===== src/rtl/if_id_stage.sv =====
// Instruction-fetch stage and IF/ID pipeline register: PC, fetch capture, decode field split,
// stall hold, branch redirect with bubble insertion, sticky misalignment flag and stall counter.
module if_id_stage #(
  parameter logic [31:0] RESET_PC = 32'h0000_0000,
  parameter int unsigned PC_STEP  = 4,
  parameter int unsigned CNT_W    = 16
) (
  input  logic             clk,
  input  logic             rst_n,
  input  logic             stall,
  input  logic             branch_taken,
  input  logic [31:0]      branch_target,
  input  logic [31:0]      imem_rdata,
  output logic [31:0]      imem_addr,
  output logic             id_valid,
  output logic [31:0]      id_instr,
  output logic [31:0]      id_pc_plus4,
  output logic [5:0]       id_opcode,
  output logic [4:0]       id_rs,
  output logic [4:0]       id_rt,
  output logic [4:0]       id_rd,
  output logic [5:0]       id_funct,
  output logic [15:0]      id_imm16,
  output logic             misalign_err,
  output logic [CNT_W-1:0] stall_count
);

  localparam logic [31:0]      PcStep = 32'(PC_STEP);
  localparam logic [CNT_W-1:0] CntOne = {{(CNT_W-1){1'b0}}, 1'b1};

  typedef enum logic [1:0] {StBoot, StRun, StHold} state_e;

  state_e           state_q, state_d;
  logic [31:0]      pc_q, pc_d;
  logic             valid_q, valid_d;
  logic [31:0]      instr_q, instr_d;
  logic [31:0]      pc_plus4_q, pc_plus4_d;
  logic             misalign_q, misalign_d;
  logic [CNT_W-1:0] cnt_q, cnt_d;

  always_ff @(posedge clk or negedge rst_n) begin
    if (!rst_n) begin
      state_q    <= StBoot;
      pc_q       <= RESET_PC;
      valid_q    <= 1'b0;
      instr_q    <= '0;
      pc_plus4_q <= '0;
      misalign_q <= 1'b0;
      cnt_q      <= '0;
    end else begin
      state_q    <= state_d;
      pc_q       <= pc_d;
      valid_q    <= valid_d;
      instr_q    <= instr_d;
      pc_plus4_q <= pc_plus4_d;
      misalign_q <= misalign_d;
      cnt_q      <= cnt_d;
    end
  end

  always_comb begin
    state_d    = state_q;
    pc_d       = pc_q;
    valid_d    = valid_q;
    instr_d    = instr_q;
    pc_plus4_d = pc_plus4_q;
    misalign_d = misalign_q;
    cnt_d      = cnt_q;
    case (state_q)
      StBoot: state_d = StRun;
      StRun, StHold: begin
        // Redirect wins over stall, even while holding.
        if (branch_taken) begin
          pc_d       = {branch_target[31:2], 2'b00};
          valid_d    = 1'b0;
          instr_d    = '0;
          pc_plus4_d = '0;
          state_d    = StRun;
          if (branch_target[1:0] != 2'b00) misalign_d = 1'b1;
        end else if (stall) begin
          state_d = StHold;
          if (cnt_q != '1) cnt_d = cnt_q + CntOne;
        end else begin
          instr_d    = imem_rdata;
          pc_plus4_d = pc_q + PcStep;
          valid_d    = 1'b1;
          pc_d       = pc_q + PcStep;
          state_d    = StRun;
        end
      end
      default: state_d = StBoot;
    endcase
  end

  assign imem_addr    = pc_q;
  assign id_valid     = valid_q;
  assign id_instr     = instr_q;
  assign id_pc_plus4  = pc_plus4_q;
  assign id_opcode    = instr_q[31:26];
  assign id_rs        = instr_q[25:21];
  assign id_rt        = instr_q[20:16];
  assign id_rd        = instr_q[15:11];
  assign id_funct     = instr_q[5:0];
  assign id_imm16     = instr_q[15:0];
  assign misalign_err = misalign_q;
  assign stall_count  = cnt_q;

endmodule


===== config.mk =====
export PLATFORM = asap7
export DESIGN_NAME = if_id_stage
export DESIGN_NICKNAME = d
export VERILOG_FILES = /design/src/rtl/if_id_stage.sv
export SDC_FILE = /design/constraint.sdc
export NUM_CORES = 1
export LEC_CHECK = 0
export ABC_CLOCK_PERIOD_IN_PS = 643
export BUFFER_PORTS_ARGS = -buffer_cell BUFx2_ASAP7_75t_R
export CORE_UTILIZATION = 45
export CORNER = BC
export CTS_CLUSTER_SIZE = 14
export DETAILED_ROUTE_END_ITERATION = 12
export PLACE_DENSITY = 0.73
export SLEW_MARGIN = 20
export SYNTH_ARGS = -nofsm -noshare
export SYNTH_HDL_FRONTEND = slang
export SYNTH_SLANG_ARGS = --single-unit

===== constraint.sdc =====
# times in ps, capacitances in fF
create_clock -name clk -period 643 [get_ports clk]
set_clock_uncertainty 15 [all_clocks]
set_input_delay 192.9 -clock clk [delete_from_list [all_inputs] [get_ports clk]]
set_output_delay 192.9 -clock clk [all_outputs]
set_load 3 [all_outputs]

---- Yosys cells after proc, flatten, opt, wreduce, memory -nomap -nowiden ----
Cells that the tools add are included.
storage, ports and cells
  bits in registers ....................... 116
  input port bits ......................... 68
  logic and storage cells ................. 30
  output and inout port bits .............. 157
cells by class
  add/sub/neg operators ................... 2
  bitwise gates (word level) .............. 1
  equality and inequality tests ........... 4
  muxes and demuxes ....................... 10
  reductions and logical operators ........ 6
operators by type and width
  kind                   number
  $mux 32                5
  $add 32x3->32 const B  1
  $add 16x1->16 const B  1
  $ne 16x16->1 const B   1
  $mux 2                 2
  $pmux 2 s2             1
  $reduce_and 4->1       1
  $reduce_and 3->1       1
  $eq 2x1->1 const B     1
  $eq 2x2->1 const B     1
  $logic_not 2->1        1
  $mux 1                 2
  $ne 2x1->1 const B     1
  $reduce_and 2->1       1
  $reduce_bool 2->1      1
  $reduce_or 2->1        1
  $not 1->1              1

---- Longest topological paths before layout ----
Gate-level depths: netlist of the first run.
  depth in word-level cells ............... 3
  mapped depth ............................ 7

---- Worst setup path before layout of the first run ----
No wires, ideal clock.
  path type ............................... input -> register
  from .................................... input port branch_taken
  to ...................................... register instr_q[21], in the netlist id_instr[21]
  path buffers ............................ 3
  arrival time ............................ 302.0 ps
  stages on the path ...................... 6
  setup slack ............................. 311.2 ps
  library setup time ...................... 14.8 ps
  cells stage by stage .................... INVx1 -> AO21x1 -> BUFx2 -> BUFx2 -> BUFx2 -> AO21x1
between the ends
  longest elaborated chain between the ends .. 2
  elaborated cells between the ends (all ways) .. 3
  classes of those cells .................. eq/ne: 1; mux: 1; reduce/logical: 1
RTL lines
  what                               RTL line  text
  from (decl)                        11        input logic branch_taken,
  $ne 2x1->1 (no source line)        -
  $reduce_and 2->1 (no source line)  -
  to (signal assigned)               54        instr_q <= instr_d;
  to (decl)                          36        logic [31:0] instr_q, instr_d;
Several ways; a longest one is shown, not always the timed one.
A chain may end at the register's enable or synchronous reset.

---- Worst setup path in the final report of the first run ----
  from .................................... input port branch_taken
  to ...................................... register pc_q[27], in the netlist imem_addr[27]
between the ends
  longest elaborated chain between the ends .. 2
  elaborated cells between the ends (all ways) .. 3
  classes of those cells .................. eq/ne: 1; mux: 1; reduce/logical: 1
RTL lines
  what                               RTL line  text
  $ne 2x1->1 (no source line)        -
  $reduce_and 2->1 (no source line)  -
  to (signal assigned)               52        pc_q <= pc_d;
  to (decl)                          34        logic [31:0] pc_q, pc_d;
Several ways; a longest one is shown, not always the timed one.

==> results of run 1 <==
-- cells in the mapped netlist, types with 7 or more instances --
library cell,instances,area (um2)
AND2x2,12,1.05
AND3x1,45,3.94
AO21x1,77,6.74
AO221x1,7,1.02
AO22x1,12,1.57
AO32x1,13,1.52
BUFx2,79,5.76
DFFASRHQNx1,113,42.8
INVx1,118,5.16
NAND2x1,10,0.875
NOR2x1,11,0.962
OA21x2,11,1.12
OAI21x1,13,1.52
OR2x2,15,1.31
OR3x1,28,2.45
OR4x1,18,1.84
OR5x1,8,0.933
XNOR2x2,12,1.92
-- stage by stage --
step	power (mW)	utilization, %	std cells	area (um2)	worst slack, ps
after detailed placement	1.27	55.4	1000	106	164
after global placement	1.26	55.4	1000	106	164
after global routing	1.64	58.3	1033	112	213
after CTS	1.59	58.1	1032	112	224
after floorplan	1.08	-	755	92.8	311
final	1.59	58.3	1033	112	218
-- registers in the layout, indices dropped and copies added (netlist names) --
name	cells
state_q	2
id_valid	1
id_instr	32
stall_count	16
id_pc_plus4	31
imem_addr	30
misalign_err	1
-- cell usage in the layout, fill, tap and decap left out, types with 13 or more instances in the layout --
cell,n
TIEHIx1,113
OR2x2,15
DFFASRHQNx1,113
BUFx10,16
AO32x1,13
AO21x1,76
OR4x1,18
BUFx2,228
INVx1,118
AND3x1,45
OR3x1,28
OAI21x1,13
-- final cells by class --
cell class              count  area, um2
clock inverters             2      0.160
inverters                 118       5.16
clock buffers              30       5.15
repair buffers            226       16.8
well taps                 102       2.97
flip-flops and latches    113       42.8
fillers                  1103       80.0
multi-input cells         327       33.7
tie cells                 115       5.03
-- how the worst max path moves through the flow --
stage                            start                        end  slack (ps)  depth (start not counted)
after floorplan           branch_taken   id_instr[21]$_DFFE_PN0P_         311                          6
after global placement    branch_taken  imem_addr[29]$_DFFE_PN0P_         164                          6
after detailed placement  branch_taken  imem_addr[29]$_DFFE_PN0P_         164                          6
after CTS                 branch_taken  imem_addr[24]$_DFFE_PN0P_         224                          6
after global routing      branch_taken  imem_addr[29]$_DFFE_PN0P_         213                          6
final                     branch_taken  imem_addr[27]$_DFFE_PN0P_         218                          6
-- worst register-to-register path: stages (launching register included) --
cell,delay (ps)
DFFASRHQNx1,60
OR5x1,66
OR4x2,52
OR5x1,37
OA211x2,30
AO221x1,23
-- power by group --
group	switching [mW]	internal (mW)	total [mW]
sequential	0.0883	0.406	0.494
clock	0.108	0.216	0.324
combinational	0.442	0.328	0.770
total	0.638	0.950	1.59
-- routing by layer --
layer	up-vias	GRT usage (%)	wire [um]
M3	569	17.9	933
M7	-	0	0
M5	0	3.15	89
M6	0	0	0
M1	2545	-	-
M2	3684	24.2	775
M4	117	4.34	294
-- cell families after synthesis --
kind of cell / synth area share, %
compound gates: 19.0
xor+xnor: 2.75
buf+inv: 12.8
flops: 48.8
other cells: 0.0996
simple gates: 16.6
==> flow_metrics.env, run 1 <==
export IMPL_clkLatencyLatePin_ps=62
export IMPL_postRouteWirelength_um=2090
export IMPL_min_delay_worst_endpoint="id_pc_plus4[5]$_DFFE_PN0P_"
export IMPL_worst_pin_slew_ps=225
export IMPL_arrival_ps=462
export IMPL_dr_pass1_iters=4
export IMPL_ys_seq_area_share_pct=48.8
export IMPL_synth_cell_type_count=35
export IMPL_crit_fanout=59
export IMPL_ios=225
export IMPL_cts_setup_buffers=0
export IMPL_grt_pass1_wl_um=3300
export IMPL_reg2reg_slack_ps=354
export IMPL_hold_path_class="reg -> reg"
export IMPL_synth_async_reset_ratio_pct=100
export IMPL_ant_nets=0
export IMPL_status="complete, no violations"
export IMPL_synth_avg_cell_area_um2=0.137
export IMPL_drt_iter0_drc=228
export IMPL_crit_type="in -> reg"
export IMPL_yosys_register_bits=113
export IMPL_ys_warnings_count=1
export IMPL_clock_sinks=113
export IMPL_fp_dieW_um=16.0
export IMPL_cp_start_kind="input pin"
export IMPL_cp_end_kind="register"
export IMPL_die_area_um2=255
export IMPL_hpwl_um=1530
export IMPL_drcViolationCount=0
export IMPL_cts_tree="done"
export IMPL_ys_dominant_reg_cell="DFFASRHQNx1"
export IMPL_die_h_um=16.0
export IMPL_finalCriticalPeriod_ps=425
export IMPL_core_um2=192
export IMPL_crit_family="buffers and inverters"
export IMPL_slowest_delay_ps=60
export IMPL_worstPathRequired_ps=680
export IMPL_min_delay_start="id_pc_plus4[5]$_DFFE_PN0P_"
export IMPL_crit_buf_inv=3
export IMPL_syn_to_final_growth_pct=27.3
export IMPL_cts_hold_buf=0
export IMPL_gp_congestion=0.541
export IMPL_antenna_cells=0
export IMPL_clock_fmax_ghz=2.35
export IMPL_cts_made_buffers=17
export IMPL_cts_resized=0
export IMPL_fp_row_count=51
export IMPL_crit_reg2reg_capture="imem_addr[24]$_DFFE_PN0P_"
export IMPL_fin_crit_sh_pct=66.2
export IMPL_maxCapViolations=0
export IMPL_htreeDepth=4
export IMPL_r2r_start="imem_addr[3]$_DFFE_PN0P_"
export IMPL_track_usage_pct=10.0
export IMPL_num_vias=6915
export IMPL_postSynthCellCount=642
export IMPL_clkSlewWorstSetupHoldPaths_ps=11
export IMPL_setup_viol=0
export IMPL_whs_ps=23.5
export IMPL_ir_drop_mv=3.54
export IMPL_cp_slowest_cell="AND3x1"
export IMPL_reg2reg_depth=5
export IMPL_cts_buffer_depth=2
export IMPL_maxSlewHeadroom_pct=29.6
export IMPL_powerDensity_nw_per_um2=14200
export IMPL_overflow=0
export IMPL_leakagePower_nw=52.9
export IMPL_netlist_area_um2=87.9
export IMPL_grt_pass1_vias=6303
export IMPL_drive_above_1_share_pct=34.0
export IMPL_hold_viol=0
export IMPL_port_buffers=222
export IMPL_rsz0062_at_grt="false"
export IMPL_fin_tns_setup_ps=0
export IMPL_whs_path_depth=1
export IMPL_layout_nets=986
export IMPL_drv_slew=0
export IMPL_initial_core_util_pct=45.8
export IMPL_path_cells="BUFx2 -> INVx1 -> BUFx3 -> AND3x1 -> OA211x2 -> AO221x1"
export IMPL_grt_max_degree=114
export IMPL_clockRootBuffer="BUFx4"
export IMPL_wl_per_cell_um=2.03
export IMPL_avgViaCountPerCell=6.69
No activity file was read; power rests on OpenSTA's default activity.
==> run 2, diff against run 1 <==
Settings changed: ABC_CLOCK_PERIOD_IN_PS 643 to 380, PLACE_DENSITY 0.73 to 0.75.
Clock period 643 ps to 380 ps, I/O delays scaled along.
==> flow_metrics.env, run 2 (synthesis gave the netlist of run 1 again) <==
export IMPL_status="complete, no violations"
export IMPL_crit_family="simple AND/OR/NAND/NOR gates"
export IMPL_dr_pass1_iters=4
export IMPL_gp_congestion=0.551
export IMPL_clockRootBuffer="BUFx4"
export IMPL_maxSlewHeadroom_pct=50.7
export IMPL_htreeDepth=4
export IMPL_crit_fanout=12
export IMPL_path_common_cell="OR5x1"
export IMPL_fillerInstances=1092
export IMPL_clock_fmax_ghz=3.42
export IMPL_path_depth=5
export IMPL_port_buffers=222
export IMPL_layout_nets=991
export IMPL_cp_slowest_cell="OR5x1"
export IMPL_postRouteWirelength_um=2130
export IMPL_place_ws_ps=53.2
export IMPL_r2r_start="imem_addr[3]$_DFFE_PN0P_"
export IMPL_cp_start_kind="register"
export IMPL_drcViolationCount=0
export IMPL_avgViaCountPerCell=6.74
export IMPL_drt_iter0_drc=191
export IMPL_drive_above_1_share_pct=34.4
export IMPL_syn_to_final_growth_pct=28.5
export IMPL_num_vias=6995
export IMPL_finish_instance_area_um2=113
export IMPL_initial_core_util_pct=45.8
export IMPL_grt_max_degree=57
export IMPL_layout_commonest_cell="BUFx2"
export IMPL_cts_setup_buffers=0
export IMPL_fp_dieW_um=16.0
export IMPL_cts_made_buffers=17
export IMPL_cp_end_kind="register"
export IMPL_core_um2=192
export IMPL_clkLatencyLatePin_ps=62
export IMPL_placed_cell_area_um2=107
export IMPL_grt_pass1_wl_um=3360
export IMPL_cts_tree="done"
export IMPL_final_cell_mix="224 x BUFx2, 118 x INVx1, 113 x DFFASRHQNx1, 113 x TIEHIx1, 76 x AO21x1"
export IMPL_finalCriticalPeriod_ps=292
export IMPL_ir_drop_mv=5.94
export IMPL_antenna_cells=0
export IMPL_crit_type="reg -> reg"
export IMPL_hpwl_um=1600
export IMPL_reg2reg_slack_ps=88
export IMPL_ios=225
export IMPL_drv_slew=0
export IMPL_cts_buffer_depth=2
export IMPL_reg2reg_depth=5
export IMPL_maxCapViolations=0
export IMPL_powerDensity_nw_per_um2=24400
export IMPL_cts_hold_buf=0
export IMPL_fin_crit_sh_pct=77.0
export IMPL_fin_tns_setup_ps=0
export IMPL_final_util_pct=58.8
export IMPL_die_area_um2=255
export IMPL_setup_viol=0
export IMPL_grt_pass1_vias=6399
export IMPL_worst_pin_slew_ps=158
export IMPL_worstPathRequired_ps=420
export IMPL_hold_path_class="reg -> reg"
export IMPL_die_h_um=16.0
export IMPL_path_cells="OR5x1 -> OR4x2 -> OR5x1 -> OA211x2 -> AO221x1"
export IMPL_fin_cells=1038
export IMPL_setup_slack_ps=87.6
export IMPL_wl_per_cell_um=2.05
export IMPL_arrival_ps=332
export IMPL_track_usage_pct=10.2
export IMPL_overflow=0
export IMPL_slowest_delay_ps=64
export IMPL_largest_reg_flops=32
export IMPL_crit_buf_inv=0
export IMPL_startpoint="imem_addr[3]$_DFFE_PN0P_"
export IMPL_rsz0062_at_grt="false"
export IMPL_clock_sinks=113
export IMPL_leakagePower_nw=53.9
export IMPL_clkSlewWorstSetupHoldPaths_ps=11
export IMPL_ant_nets=0
export IMPL_critPathCapture="imem_addr[24]$_DFFE_PN0P_"
export IMPL_fp_row_count=51
export IMPL_place_inst=1006
export IMPL_hold_viol=0
export IMPL_crit_reg2reg_capture="imem_addr[24]$_DFFE_PN0P_"
export IMPL_cts_resized=0
==> run 2: cell count changes in the layout (fill, tap and decap cells not counted) <==
cell and change:
INVx5 +1, INVx4 +1, BUFx8 -3, BUFx6f +5, BUFx3 +1, BUFx2 -4
BUFx16f -1, BUFx12 +5
==> run 2: worst min-delay path by stage <==
stage,from,to,slack [ps],cells after the start
global route,id_pc_plus4[7]$_DFFE_PN0P_,id_pc_plus4[7]$_DFFE_PN0P_,24,1
floorplan,id_pc_plus4[5]$_DFFE_PN0P_,id_pc_plus4[5]$_DFFE_PN0P_,22,1
finish,id_pc_plus4[15]$_DFFE_PN0P_,id_pc_plus4[15]$_DFFE_PN0P_,24,1
global placement,id_pc_plus4[5]$_DFFE_PN0P_,id_pc_plus4[5]$_DFFE_PN0P_,23,1
CTS,id_pc_plus4[7]$_DFFE_PN0P_,id_pc_plus4[7]$_DFFE_PN0P_,24,1
detailed placement,id_pc_plus4[7]$_DFFE_PN0P_,id_pc_plus4[7]$_DFFE_PN0P_,23,1
==> run 2: power breakdown <==
| group | leakage [nW] | switching, mW | internal, mW |
|---|---|---|---|
| sequential | 12.6 | 0.149 | 0.686 |
| clock | 5.46 | 0.195 | 0.407 |
| combinational | 35.8 | 0.756 | 0.558 |
| total | 53.9 | 1.10 | 1.65 |
==> run 2: stage by stage <==
stage               total power [mW]  hold slack, ps
floorplan                       1.83            21.9
global placement                2.15            23.0
detailed placement              2.16            23.4
CTS                             2.76            23.7
global route                    2.84            24.3
finish                          2.75            23.6
==> run 2: cell type report <==
| cell class | instances | area, um2 | area share, % |
|---|---|---|---|
| Inverter | 118 | 5.16 | 4.57 |
| Timing Repair Buffer | 231 | 17.3 | 15.3 |
| Clock inverter | 4 | 0.350 | 0.310 |
| Clock buffer | 28 | 5.50 | 4.87 |
| Multi-Input combinational cell | 327 | 33.7 | 29.9 |
| Sequential cell | 113 | 42.8 | 37.9 |
| Tie cell | 115 | 5.03 | 4.46 |
| Tap cell | 102 | 2.97 | 2.63 |
==> run 2: routing by layer <==
| layer | GRT usage, % | wire (um) | up-vias |
|---|---|---|---|
| M7 | 0 | 0 | - |
| M6 | 0 | 0 | 0 |
| M5 | 3.59 | 99 | 2 |
| M4 | 4.04 | 284 | 119 |
| M3 | 18.2 | 956 | 569 |
| M2 | 24.6 | 792 | 3750 |
| M1 | - | - | 2555 |
==> run 3, diff against run 2 <==
Settings changed: ABC_AREA set to 1, ABC_CLOCK_PERIOD_IN_PS 380 to 240, PLACE_DENSITY 0.75 to 0.74.
Clock period 380 ps to 240 ps, I/O delays scaled along.
==> flow_metrics.env, run 3 <==
export IMPL_avgViaCountPerCell=6.24
export IMPL_arrival_ps=148
export IMPL_ys_warnings_count=1
export IMPL_fin_tns_setup_ps=0
export IMPL_final_cell_mix="222 x BUFx2, 114 x INVx1, 113 x DFFASRHQNx1, 113 x TIEHIx1, 68 x NAND2x1"
export IMPL_cts_buffer_depth=2
export IMPL_multi_input_area_um2=41.5
export IMPL_drv_slew=0
export IMPL_clkLatencyLatePin_ps=61
export IMPL_cts_made_buffers=17
export IMPL_gp_congestion=0.547
export IMPL_dr_pass1_iters=4
export IMPL_grt_pass1_vias=6759
export IMPL_clock_fmax_ghz=4.25
export IMPL_drt_iter0_drc=141
export IMPL_layout_nets=1092
export IMPL_reg2reg_slack_ps=17
export IMPL_yosys_register_bits=113
export IMPL_ys_seq_area_share_pct=44.7
export IMPL_core_um2=208
export IMPL_synth_most_common_cell="INVx1"
export IMPL_grt_max_degree=56
export IMPL_initial_core_util_pct=46.1
export IMPL_postSynthCellCount=681
export IMPL_num_vias=7130
export IMPL_grt_pass1_wl_um=3400
export IMPL_clock_sinks=113
export IMPL_overflow=0
export IMPL_fillerInstances=1110
export IMPL_status="complete, no violations"
export IMPL_synth_avg_cell_area_um2=0.141
export IMPL_regArea_um2=42.8
export IMPL_maxSlewHeadroom_pct=72.5
export IMPL_ios=225
export IMPL_synth_cell_type_count=33
export IMPL_final_util_pct=60.6
export IMPL_drive_above_1_share_pct=40.7
export IMPL_synth_largest_area_cell="DFFASRHQNx1"
export IMPL_ant_nets=0
export IMPL_rsz0062_at_grt="false"
export IMPL_place_inst=1072
export IMPL_maxCapViolations=0
export IMPL_ys_dominant_reg_cell="DFFASRHQNx1"
export IMPL_synth_top_area_share_pct=44.7
export IMPL_track_usage_pct=9.57
export IMPL_setup_viol=0
export IMPL_drcViolationCount=0
export IMPL_largest_reg_flops=32
export IMPL_antenna_cells=0
export IMPL_crit_fanout=3
export IMPL_clockRootBuffer="BUFx4"
export IMPL_hpwl_um=1650
export IMPL_fp_dieW_um=16.6
export IMPL_worst_pin_slew_ps=88.0
export IMPL_wl_per_cell_um=1.88
export IMPL_syn_to_final_growth_pct=31.5
export IMPL_synth_async_reset_ratio_pct=100
export IMPL_leakagePower_nw=62.6
export IMPL_crit_type="reg -> out"
export IMPL_cp_start_kind="register"
export IMPL_fin_crit_sh_pct=98.0
export IMPL_synthTopCellsByCount="117 x INVx1, 113 x DFFASRHQNx1, 68 x NAND2x1"
export IMPL_fin_cells=1143
export IMPL_worstPathRequired_ps=153
export IMPL_postRouteWirelength_um=2150
export IMPL_cts_tree="done"
export IMPL_fp_row_count=53
export IMPL_die_h_um=16.6
export IMPL_cp_end_kind="output pin"
export IMPL_ir_drop_mv=10.7
export IMPL_yosys_top_cells_area="DFFASRHQNx1 45%, NAND2x1 6.2%, OAI21x1 5.7%, INVx1 5.3%, BUFx2 4.7%"
export IMPL_powerDensity_nw_per_um2=38800
export IMPL_htreeDepth=4
export IMPL_finalCriticalPeriod_ps=235
export IMPL_clkSlewWorstSetupHoldPaths_ps=12
export IMPL_layout_commonest_cell="BUFx2"
export IMPL_port_buffers=222
export IMPL_die_area_um2=275
export IMPL_hold_viol=0
export IMPL_netlist_area_um2=95.8
export IMPL_hold_path_class="in -> reg"
run 3: cell types whose count changed after synthesis, moves of 13 or more:
| cell | before | now |
|---|---|---|
| AND2x2 | 12 | 29 |
| XOR2x2 | 2 | 23 |
| NAND2x1 | 10 | 68 |
| OR4x1 | 18 | 1 |
| AND3x1 | 45 | 5 |
| AOI21x1 | 6 | 38 |
| AO22x1 | 12 | 32 |
| OAI21x1 | 13 | 47 |
| BUFx2 | 79 | 62 |
| AO32x1 | 13 | 0 |
| OR3x1 | 28 | 0 |
| NOR2x1 | 11 | 41 |
| AO21x1 | 77 | 13 |
run 3: cell families after synthesis:
kind of cell / synth area share (%)
AO/OA/AOI/OAI: 20.8
other: 0.0913
buffers and inverters: 11.9
flip-flops: 44.7
AND/OR/NAND/NOR: 18.4
XOR/XNOR: 4.02
run 3: repair_timing:
item / 4_1_cts / 5_1_grt
setup buffers: 18 / 20
endpoints found under the setup margin: 19 / 16
hold buffers: 1 / 0
endpoints found under the hold margin: 8 / 0
pin swaps: 0 / 0
resized for setup: 3 / 1
run 3: cell type report:
| type | instances | share of cell area (%) |
|---|---|---|
| Sequential cell | 113 | 34.0 |
| Multi-Input combinational cell | 367 | 32.9 |
| Timing Repair Buffer | 280 | 17.7 |
| Inverter | 130 | 4.77 |
| Tie cell | 115 | 3.99 |
| Clock buffer | 22 | 3.51 |
| Tap cell | 106 | 2.45 |
| Clock inverter | 10 | 0.695 |
run 3: layer usage:
layer	track usage (%)	vias up	wire length, um
M4	3.05	177	212
M3	18.2	515	1010
M2	21.9	3774	785
M1	-	2664	-
M7	0	-	0
M6	0	0	0
M5	3.99	0	134
run 3: report_power, final:
part	total (mW)	internal (mW)	switching [mW]
sequential	1.29	1.11	0.180
clock	0.873	0.537	0.335
combinational	2.73	1.15	1.58
total	4.89	2.79	2.10
run 3: path summary, 6_finish.rpt:
check,end,cells past startpoint,start
worst max register to register,id_pc_plus4[29]$_DFFE_PN0P_,8,imem_addr[3]$_DFFE_PN0P_
worst min register to register,stall_count[15]$_DFFE_PN0P_,1,stall_count[15]$_DFFE_PN0P_
worst min-delay path,imem_addr[29]$_DFFE_PN0P_,3,branch_target[29]
worst max-delay path,imem_addr[31],2,imem_addr[31]$_DFFE_PN0P_
max in group asynchronous,imem_addr[21]$_DFFE_PN0P_,3,rst_n
min in group asynchronous,id_pc_plus4[10]$_DFFE_PN0P_,2,rst_n
run 3: worst max-delay path, stage by stage, from the launching register on:
cell and delay [ps]:
DFFASRHQNx1 51, INVx1 17, BUFx2 20
run 3: metrics by stage:
step	worst slack, ps	total power [mW]	hold slack, ps	cell area [um2]
finish	4.75	4.89	6.20	126
floorplan	27.6	3.28	20.8	101
CTS	0.313	4.84	4.38	124
detailed placement	16.2	3.89	22.5	117
global placement	16.8	3.87	22.1	117
global route	0.0696	5.06	3.26	126
